$ cat src/rtl/hicore_branch_predictor_pkg.sv
// Shared defaults and training-action encoding for the HiCore branch predictor.
// The three defaults are the PC width, the BTB index width and the direction counter width.
package hicore_branch_predictor_pkg;

    localparam int HICORE_PC_SIZE = 32;
    localparam int HICORE_BTB_IDX = 4;
    localparam int HICORE_BHT_CNT = 2;

    typedef enum logic [2:0] {
        TRAIN_NONE,
        TRAIN_HIT_JUMP,
        TRAIN_HIT_TAKEN,
        TRAIN_HIT_NOT_TAKEN,
        TRAIN_ALLOC_JUMP,
        TRAIN_ALLOC_BRANCH
    } train_e;

    // A resolved not-taken branch that misses the table leaves the table unchanged.
    function automatic train_e train_action(input logic hit,
                                            input logic is_jump,
                                            input logic taken);
        if (hit) begin
            if (is_jump)    return TRAIN_HIT_JUMP;
            else if (taken) return TRAIN_HIT_TAKEN;
            else            return TRAIN_HIT_NOT_TAKEN;
        end
        if (is_jump)    return TRAIN_ALLOC_JUMP;
        else if (taken) return TRAIN_ALLOC_BRANCH;
        return TRAIN_NONE;
    endfunction

endpackage

$ cat src/rtl/hicore_sat_counter.sv
// Saturating direction counter for one BTB entry.
// Reset loads the weak-not-taken value 01..1. Counting never wraps past 0 or all-ones.
module hicore_sat_counter
    import hicore_branch_predictor_pkg::*;
#(
    parameter int WIDTH = HICORE_BHT_CNT
) (
    input  logic             clk,
    input  logic             rst,
    input  logic             inc,
    input  logic             dec,
    input  logic             set_max,
    input  logic             set_weak_taken,
    output logic [WIDTH-1:0] count
);

    localparam logic [WIDTH-1:0] CNT_MAX        = '1;
    localparam logic [WIDTH-1:0] CNT_WEAK_TAKEN = WIDTH'(1) << (WIDTH - 1);
    localparam logic [WIDTH-1:0] CNT_WEAK_NT    = CNT_WEAK_TAKEN - WIDTH'(1);

    // NOTE: sequential state uses non-blocking assignments only, so every flop
    // samples the values that were present before the clock edge.
    always_ff @(posedge clk) begin
        if (rst) begin
            count <= CNT_WEAK_NT;
        end else if (set_max) begin
            count <= CNT_MAX;
        end else if (set_weak_taken) begin
            count <= CNT_WEAK_TAKEN;
        end else if (inc && (count != CNT_MAX)) begin
            count <= count + WIDTH'(1);
        end else if (dec && (count != '0)) begin
            count <= count - WIDTH'(1);
        end
    end

endmodule

$ cat src/rtl/hicore_branch_predictor.sv
// Direct-mapped BTB with per-entry saturating counters. It makes a combinational
// prediction and a combinational resolution, and it trains the table on the next clock edge.
module hicore_branch_predictor
    import hicore_branch_predictor_pkg::*;
#(
    parameter int PC_SIZE  = HICORE_PC_SIZE,
    parameter int IDX_BITS = HICORE_BTB_IDX,
    parameter int CNT_BITS = HICORE_BHT_CNT
) (
    input  logic               clk,
    input  logic               rst,
    input  logic [PC_SIZE-1:0] if_pc,
    output logic               pred_taken,
    output logic [PC_SIZE-1:0] pred_pc,
    input  logic               upd_valid,
    input  logic [PC_SIZE-1:0] upd_pc,
    input  logic               upd_is_jump,
    input  logic               upd_taken,
    input  logic [PC_SIZE-1:0] upd_target,
    input  logic               upd_pred_taken,
    input  logic [PC_SIZE-1:0] upd_pred_pc,
    output logic               flush,
    output logic [PC_SIZE-1:0] redirect_pc
);

    localparam int ENTRIES  = 1 << IDX_BITS;
    localparam int TAG_LSB  = IDX_BITS + 2;
    localparam int TAG_BITS = PC_SIZE - TAG_LSB;
    localparam logic [PC_SIZE-1:0] PC_STEP = PC_SIZE'(4);

    logic                valid_q  [ENTRIES];
    logic [TAG_BITS-1:0] tag_q    [ENTRIES];
    logic [PC_SIZE-1:0]  target_q [ENTRIES];
    logic [CNT_BITS-1:0] cnt_q    [ENTRIES];

    logic [IDX_BITS-1:0] if_idx, upd_idx;
    logic [TAG_BITS-1:0] if_tag, upd_tag;
    logic                if_hit, upd_hit;

    assign if_idx  = if_pc[IDX_BITS+1:2];
    assign if_tag  = if_pc[PC_SIZE-1:TAG_LSB];
    assign upd_idx = upd_pc[IDX_BITS+1:2];
    assign upd_tag = upd_pc[PC_SIZE-1:TAG_LSB];

    assign if_hit  = valid_q[if_idx] && (tag_q[if_idx] == if_tag);
    assign upd_hit = valid_q[upd_idx] && (tag_q[upd_idx] == upd_tag);

    // The prediction reads the table as it was before this edge, so there is no bypass from training.
    always_comb begin
        pred_taken = if_hit && cnt_q[if_idx][CNT_BITS-1];
        pred_pc    = pred_taken ? target_q[if_idx] : (if_pc + PC_STEP);
    end

    logic               act_taken;
    logic [PC_SIZE-1:0] act_next;

    always_comb begin
        act_taken   = upd_is_jump || upd_taken;
        act_next    = act_taken ? upd_target : (upd_pc + PC_STEP);
        flush       = upd_valid && (act_next != upd_pred_pc);
        redirect_pc = flush ? act_next : '0;
    end

    // The carried predicted PC already encodes direction, so the flush decision never needs this bit.
    logic unused_pred_taken;
    assign unused_pred_taken = upd_pred_taken;

    train_e action;
    logic   do_alloc;
    logic   do_write_target;

    always_comb begin
        action          = upd_valid ? train_action(upd_hit, upd_is_jump, upd_taken) : TRAIN_NONE;
        do_alloc        = (action == TRAIN_ALLOC_JUMP) || (action == TRAIN_ALLOC_BRANCH);
        do_write_target = do_alloc || (action == TRAIN_HIT_JUMP) || (action == TRAIN_HIT_TAKEN);
    end

    for (genvar i = 0; i < ENTRIES; i++) begin : g_entry
        logic sel;
        assign sel = (upd_idx == IDX_BITS'(i));

        hicore_sat_counter #(
            .WIDTH(CNT_BITS)
        ) u_cnt (
            .clk           (clk),
            .rst           (rst),
            .inc           (sel && (action == TRAIN_HIT_TAKEN)),
            .dec           (sel && (action == TRAIN_HIT_NOT_TAKEN)),
            .set_max       (sel && ((action == TRAIN_HIT_JUMP) || (action == TRAIN_ALLOC_JUMP))),
            .set_weak_taken(sel && (action == TRAIN_ALLOC_BRANCH)),
            .count         (cnt_q[i])
        );
    end

    always_ff @(posedge clk) begin
        if (rst) begin
            for (int i = 0; i < ENTRIES; i++) begin
                valid_q[i] <= 1'b0;
            end
        end else if (do_alloc) begin
            valid_q[upd_idx] <= 1'b1;
        end
    end

    // NOTE: tag and target arrays are deliberately left out of reset; a cleared
    // valid bit already hides them, and resetting a storage array wastes a reset net per bit.
    always_ff @(posedge clk) begin
        if (!rst && do_write_target) begin
            target_q[upd_idx] <= upd_target;
        end
        if (!rst && do_alloc) begin
            tag_q[upd_idx] <= upd_tag;
        end
    end

endmodule

$ cat config.mk
export PLATFORM = ihp-sg13g2
export DESIGN_NAME = hicore_branch_predictor
export DESIGN_NICKNAME = d
export VERILOG_FILES = /design/src/rtl/hicore_branch_predictor_pkg.sv /design/src/rtl/hicore_sat_counter.sv /design/src/rtl/hicore_branch_predictor.sv
export SDC_FILE = /design/constraint.sdc
export NUM_CORES = 2
export LEC_CHECK = 0
export ABC_AREA = 1
export BUFFER_PORTS_ARGS = -buffer_cell sg13g2_buf_2
export CAP_MARGIN = 30
export CORE_MARGIN = 17
export CORE_UTILIZATION = 62
export CTS_BUF_LIST = sg13g2_buf_4 sg13g2_buf_8
export DETAILED_ROUTE_END_ITERATION = 10
export PLACE_DENSITY_LB_ADDON = 0.1
export RECOVER_POWER = 25
export SKIP_LAST_GASP = 1
export SYNTH_ARGS = -nofsm -noshare
export SYNTH_HDL_FRONTEND = slang
export SYNTH_SLANG_ARGS = --single-unit
$ cat constraint.sdc
create_clock -name clk -period 6.1 [get_ports clk]
set_clock_uncertainty 0.2 [all_clocks]
set_input_delay 1.22 -clock clk [delete_from_list [all_inputs] [get_ports clk]]
set_output_delay 1.22 -clock clk [all_outputs]
set_load 0.02 [all_outputs]
Yosys cells after proc, flatten, opt, wreduce, memory -nomap -nowiden --
Memories as Yosys holds them, arrays and structs flattened. Index checks and enable logic that the tools add are counted. Widths: inputs -> output; s select.
Word-level totals: input port bits 134, memories 3, flip-flop bits (word level) 32, bits in writable memories 944
Memory list:
- target_q | words 16, bits a word 32, read ports 1, clocked after memory_dff 0, write ports 1, line hicore_branch_predictor.sv:33 | logic [PC_SIZE-1:0] target_q [ENTRIES];
- tag_q | words 16, bits a word 26, read ports 2, clocked after memory_dff 0, write ports 1, line hicore_branch_predictor.sv:32 | logic [TAG_BITS-1:0] tag_q [ENTRIES];
- valid_q | words 16, bits a word 1, read ports 2, clocked after memory_dff 0, write ports 16, line hicore_branch_predictor.sv:31 | logic valid_q [ENTRIES];
Operators by class: bitwise operators 1, reductions and logical operators 174, equal/unequal tests 39, add/sub/neg operators 34, order comparisons 1, muxes and demuxes 94
Operators by type and width (count):
- $mux 2 | 67
- $logic_and 1x1->1 | 102
- $mux 32 | 3
- $add 32x3->32 const B | 2
- $reduce_bool 4->1 | 16
- $eq 26x26->1 | 2
- $reduce_bool 3->1 | 16
- $add 2x1->2 const B | 16
- $eq 4x4->1 const B | 8
- $ne 2x2->1 const B | 16
- $ne 32x32->1 | 1
- $reduce_bool 2->1 | 16
- $reduce_or 2->1 | 16
- $sub 2x1->2 const B | 16
- $mux 3 | 6
- $eq 4x3->1 const B | 4
- $mux 1 | 16
- $bmux 2 s4 | 1
- $eq 4x2->1 const B | 2
- $eq 3x2->1 const B | 2
- $eq 3x3->1 const B | 2
- $ge 5x5->1 const B | 1
- $logic_or 1x1->1 | 5
- $not 4->5 | 1
- 6 further kinds | 6

Depth between registers and ports, before layout --
An unclocked memory read counts as a cell.
word-level depth 16, gate-level depth with buffers 30

Modules after synthesis --
A second synthesis with hierarchy kept.
Second synthesis, totals: cell total of the unflattened synthesis 6010, area total of the unflattened synthesis 91060.2 um2
By module, submodules not included:
- hicore_branch_predictor | area each 86415.3 um2, cells an instance 5594, instances 1
- hicore_sat_counter | area each 290.3 um2, cells an instance 26, instances 16

Worst setup path after synthesis --
No wires, ideal clock.
kind input -> output, start point input upd_pc[2], end point output redirect_pc[0], slack 0.988 ns, stages 27, required time 4.680 ns, buffers on the path 7, arrival time 3.692 ns, cell sequence buf_8 nand2_2 buf_8 nor2_2 buf_8 nand4_1 buf_4 nor3_2 nand4_1 nor3_2 nand4_1 nor3_2 nand4_1 nor3_2 nand3_1 buf_4 nor2_2 nand3_1 buf_4 nand2_1 nand2_2 nand3_1 nand2_1 nand3_1 nor2_2 buf_8 nor3_1
Between the ends: word-level cells in the longest chain between the ends 5
Ends and longest elaborated chain:
- start: declaration | line hicore_branch_predictor.sv:16 | input logic [PC_SIZE-1:0] upd_pc,
- $add 32x3->32 | line hicore_branch_predictor.sv:59 | act_next = act_taken ? upd_target : (upd_pc + PC_STEP);
- $mux 32 | line hicore_branch_predictor.sv:59
- $ne 32x32->1 | line hicore_branch_predictor.sv:60 | flush = upd_valid && (act_next != upd_pred_pc);
- $logic_and 1x1->1 | line hicore_branch_predictor.sv:60
- $mux 32 | line hicore_branch_predictor.sv:61 | redirect_pc = flush ? act_next : '0;
- end: declaration | line hicore_branch_predictor.sv:23 | output logic [PC_SIZE-1:0] redirect_pc
No other way between the ends.

Worst setup path after layout --
start point input if_pc[5], end point output pred_pc[31]
Between the ends: word-level cells in the longest chain between the ends 6, elaborated cells between the ends (all ways) 12, those cells by class 1 x add/sub; 1 x eq/ne; 4 x mux; 1 x bitwise; 2 x reduce/logical; 3 x memory
Ends and longest elaborated chain:
- start: declaration | line hicore_branch_predictor.sv:12 | input logic [PC_SIZE-1:0] if_pc,
- parallel branches: the longest is 5 deep, another holds $mem_v2 16x26
- $mux 32 (*) | line hicore_branch_predictor.sv:51 | pred_pc = pred_taken ? target_q[if_idx] : (if_pc + PC_STEP);
- end: declaration | line hicore_branch_predictor.sv:14 | output logic [PC_SIZE-1:0] pred_pc,
Every way passes the cells marked *. The select of a mux whose other input is x is not followed.

==> metrics.txt <==
outcome finished, violations left; failing checks max-fanout violations; n_diodes 0; drt total wl 248000 um; Avg Cell Area, Syn 15.2 um2; first-pass GRT wire length 358000 um; flops & latches, synth 976; Metal3 WL 119000 um; Congestion Overflow GR 0; synthesized area 0.0908 mm2; Die Y ~420 um; hold_buf cts 0; # DRC 0; commonest non-fill, non-tap cells in the layout 1028 x nand2_1, 976 x dfrbpq_1, 976 x tiehi, 767 x a21oi_1, 712 x buf_1; H-Tree Level Count 5; Clock transition at path regs 30 ps; Startpoint Class input pin; FMAX 0.168 GHz; Detail Route Antenna Nets 0; worst hold stages 2; Cell Area, Placed 0.102 mm2; well tap count 0; cells after synthesis 5959; post-layout util 0.732; port bufs 198; HPWL after DPL 195000 um; worst-skew pair later-pin latency 460 ps; hold path endpoint target_q[10][6]; Iter 0 DRT Violations 4391; VDD IR max approximately 4.5 mV; R2R setup slack 2770 ps; Initial Util 0.629; sequential fraction of the synthesis area 0.527; most common cell after layout, fill and taps aside nand2_1; Boundary Pins 200; # fillers 6710; wire length on Metal4 21000 um; Slew Viols, Final 0; Final Hold Fails 0; Tightest Hold Check Type reg2reg; die span in x 417 um; Pwr Density 155 mW/mm2; Synth cell types 35; drt pass-1 iters 5; Worst EP arrival 4540 ps; reg2reg start tag_q[6][8]; # setup viols final 0; max-fanout violation count 1; Area growth syn-to-layout 16.5%; Lkg Pwr 2960 nW; Nets approximately 7700; WL/cell 32.8 um; pin count of the biggest net entering global routing 17; number of vias per cell between 6 and 7; Die ar. approximately 0.17 mm2; vias post-DR slightly below 50000; GPL Wtd Cong about 0.61; fin crit share 0.977; hold wc startpoint target_q[10][6]; total number of yosys warnings 1; number of global-route vias before repair approximately 47000; post-route Metal2 wirelength 105000 um; max_cap viols 0; Top Layer Used Metal5; final instance area 0.106 mm2; Global Route Usage Sum 0.179; CTS tree built; Max clock buf depth 4; CTS Root Cell buf_8; Worst Path Required 4680 ps; CTS sink cnt 976; Crit. End Element primary output; initial antenna violation count 1; Tot Pwr around 0.016 W; crit-path max FO 4; core box area 0.144 mm2; post-layout min period 5960 ps; cell count of the worst reg-to-reg path 16; Max-slew headroom 0.719; RSZ-0062 raised after global routing true; Worst-Margin Slew ~700 ps; layout cell share with drive strength beyond 1 0.0696; Crit Path Category in2out; Num CTS Buffers ~170; # rows 100; r2r endpoint tag_q[1][10]; Top FF cell, synth dfrbpq_1
sequential cells by signal, indices dropped and copies added (netlist names):
signal / flops
target_q: 512
tag_q: 416
g_entry.u_cnt.count: 32
valid_q: 16
logic make-up (layout without fill, tap and decap cells):
logic type      Yosys count  count (layout)  synth area share
flops                   976             976             0.527
mux                       2               2          0.000400
buf+inv                 761            1385            0.0602
other cells               1             976         0.0000800
xor+xnor                 39              39           0.00624
simple gates           2290            2290             0.201
compound gates         1890            1890             0.205
area by class of cell:
type | instances | area, um2 | area share
Clock buffer | 177 | 4170 | 0.0395
Inverter | 213 | 1160 | 0.0110
Tie cell | 976 | 7080 | 0.0670
Multi-Input combinational cell | 4221 | 37500 | 0.355
Timing Repair Buffer | 995 | 8000 | 0.0756
Sequential cell | 976 | 47800 | 0.452
metal layers:
layer   global-route usage  up-vias
Metal1                   -    23600
Metal5             0.00539        -
Metal4              0.0178      185
Metal2               0.384    23000
Metal3               0.314     2838
timing repair:
| action | in CTS | in global routing |
|---|---|---|
| setup buffers | 0 | 6 |
| gates resized for setup | 1 | 8 |
| setup endpoints to repair | 1 | 49 |
| pin swaps | 0 | 4 |
| cloned | 0 | 0 |
where the power goes:
part	switching, W	internal [W]	total (W)
Sequential	0.000528	0.0103	0.0108
Clock	0.00170	0.00214	0.00384
Combinational	0.00111	0.000679	0.00179
critical path, stage by stage:
cell and delay [ps]:
buf_2 110, nand2_1 200, nor2_2 220, nand2_2 120
nor3_2 120, nand2_2 90, nor2_1 130, nand2_2 100
nor3_2 140, nand2_2 140, nor2_2 80, nand2_1 130
nor2_2 140, nand2_2 90, nor2_2 80, nand2_2 80
nor2_1 80, nand2_2 110, nor2_2 90, nand2_1 90
nor2_2 110, nand4_1 140, buf_4 120, nor2_2 90
a21oi_1 80, nand3b_1 110, o21ai_1 120, buf_2 170
cell usage after synthesis (2+ instances only):
master,instances,share of area
nand2_1,1029,0.082
dfrbpq_1,976,0.53
a21oi_1,767,0.077
nor2_1,694,0.055
a22oi_1,536,0.064
buf_1,496,0.040
o21ai_1,483,0.048
nand3_1,224,0.022
inv_1,212,0.013
nand4_1,82,0.0098
a221oi_1,65,0.010
nor2b_1,61,0.0061
nor3_1,44,0.0044
a21o_1,39,0.0055
buf_2,37,0.0037
nor3_2,35,0.0063
xnor2_1,34,0.0054
nor4_1,26,0.0031
nand3b_1,19,0.0027
nand2b_1,18,0.0018
and2_1,16,0.0016
nand2_2,11,0.0013
nor2_2,11,0.0013
and3_1,10,0.0014
buf_4,6,0.00096
buf_8,6,0.0016
xor2_1,5,0.00080
and4_1,4,0.00064
buf_16,3,0.0015
or2_1,3,0.00030
mux2_1,2,0.00040
or4_1,2,0.00032
worst max-delay path by stage:
stage,start,to,slack [ps]
finish,if_pc[5],pred_pc[31],140
CTS,if_pc[5],pred_pc[31],50
global placement,if_pc[2],pred_pc[30],20
floorplan,upd_pc[2],redirect_pc[0],990
global route,if_pc[5],pred_pc[31],-90
detailed placement,if_pc[2],pred_pc[30],-50
metrics by stage:
| step | hold WS [ps] | setup WS [ps] | std cells | TNS (ps) |
|---|---|---|---|---|
| floorplan | 76.4 | 988 | 6934 | 0 |
| CTS | 103 | 46.1 | 7552 | 0 |
| detailed placement | 92.3 | -49.2 | 7375 | -73.0 |
| finish | 103 | 142 | 7558 | 0 |
| global route | 111 | -95.0 | 7558 | -148 |
| global placement | 88.1 | 17.8 | 7375 | 0 |
(Power assumes the default switching activity.)
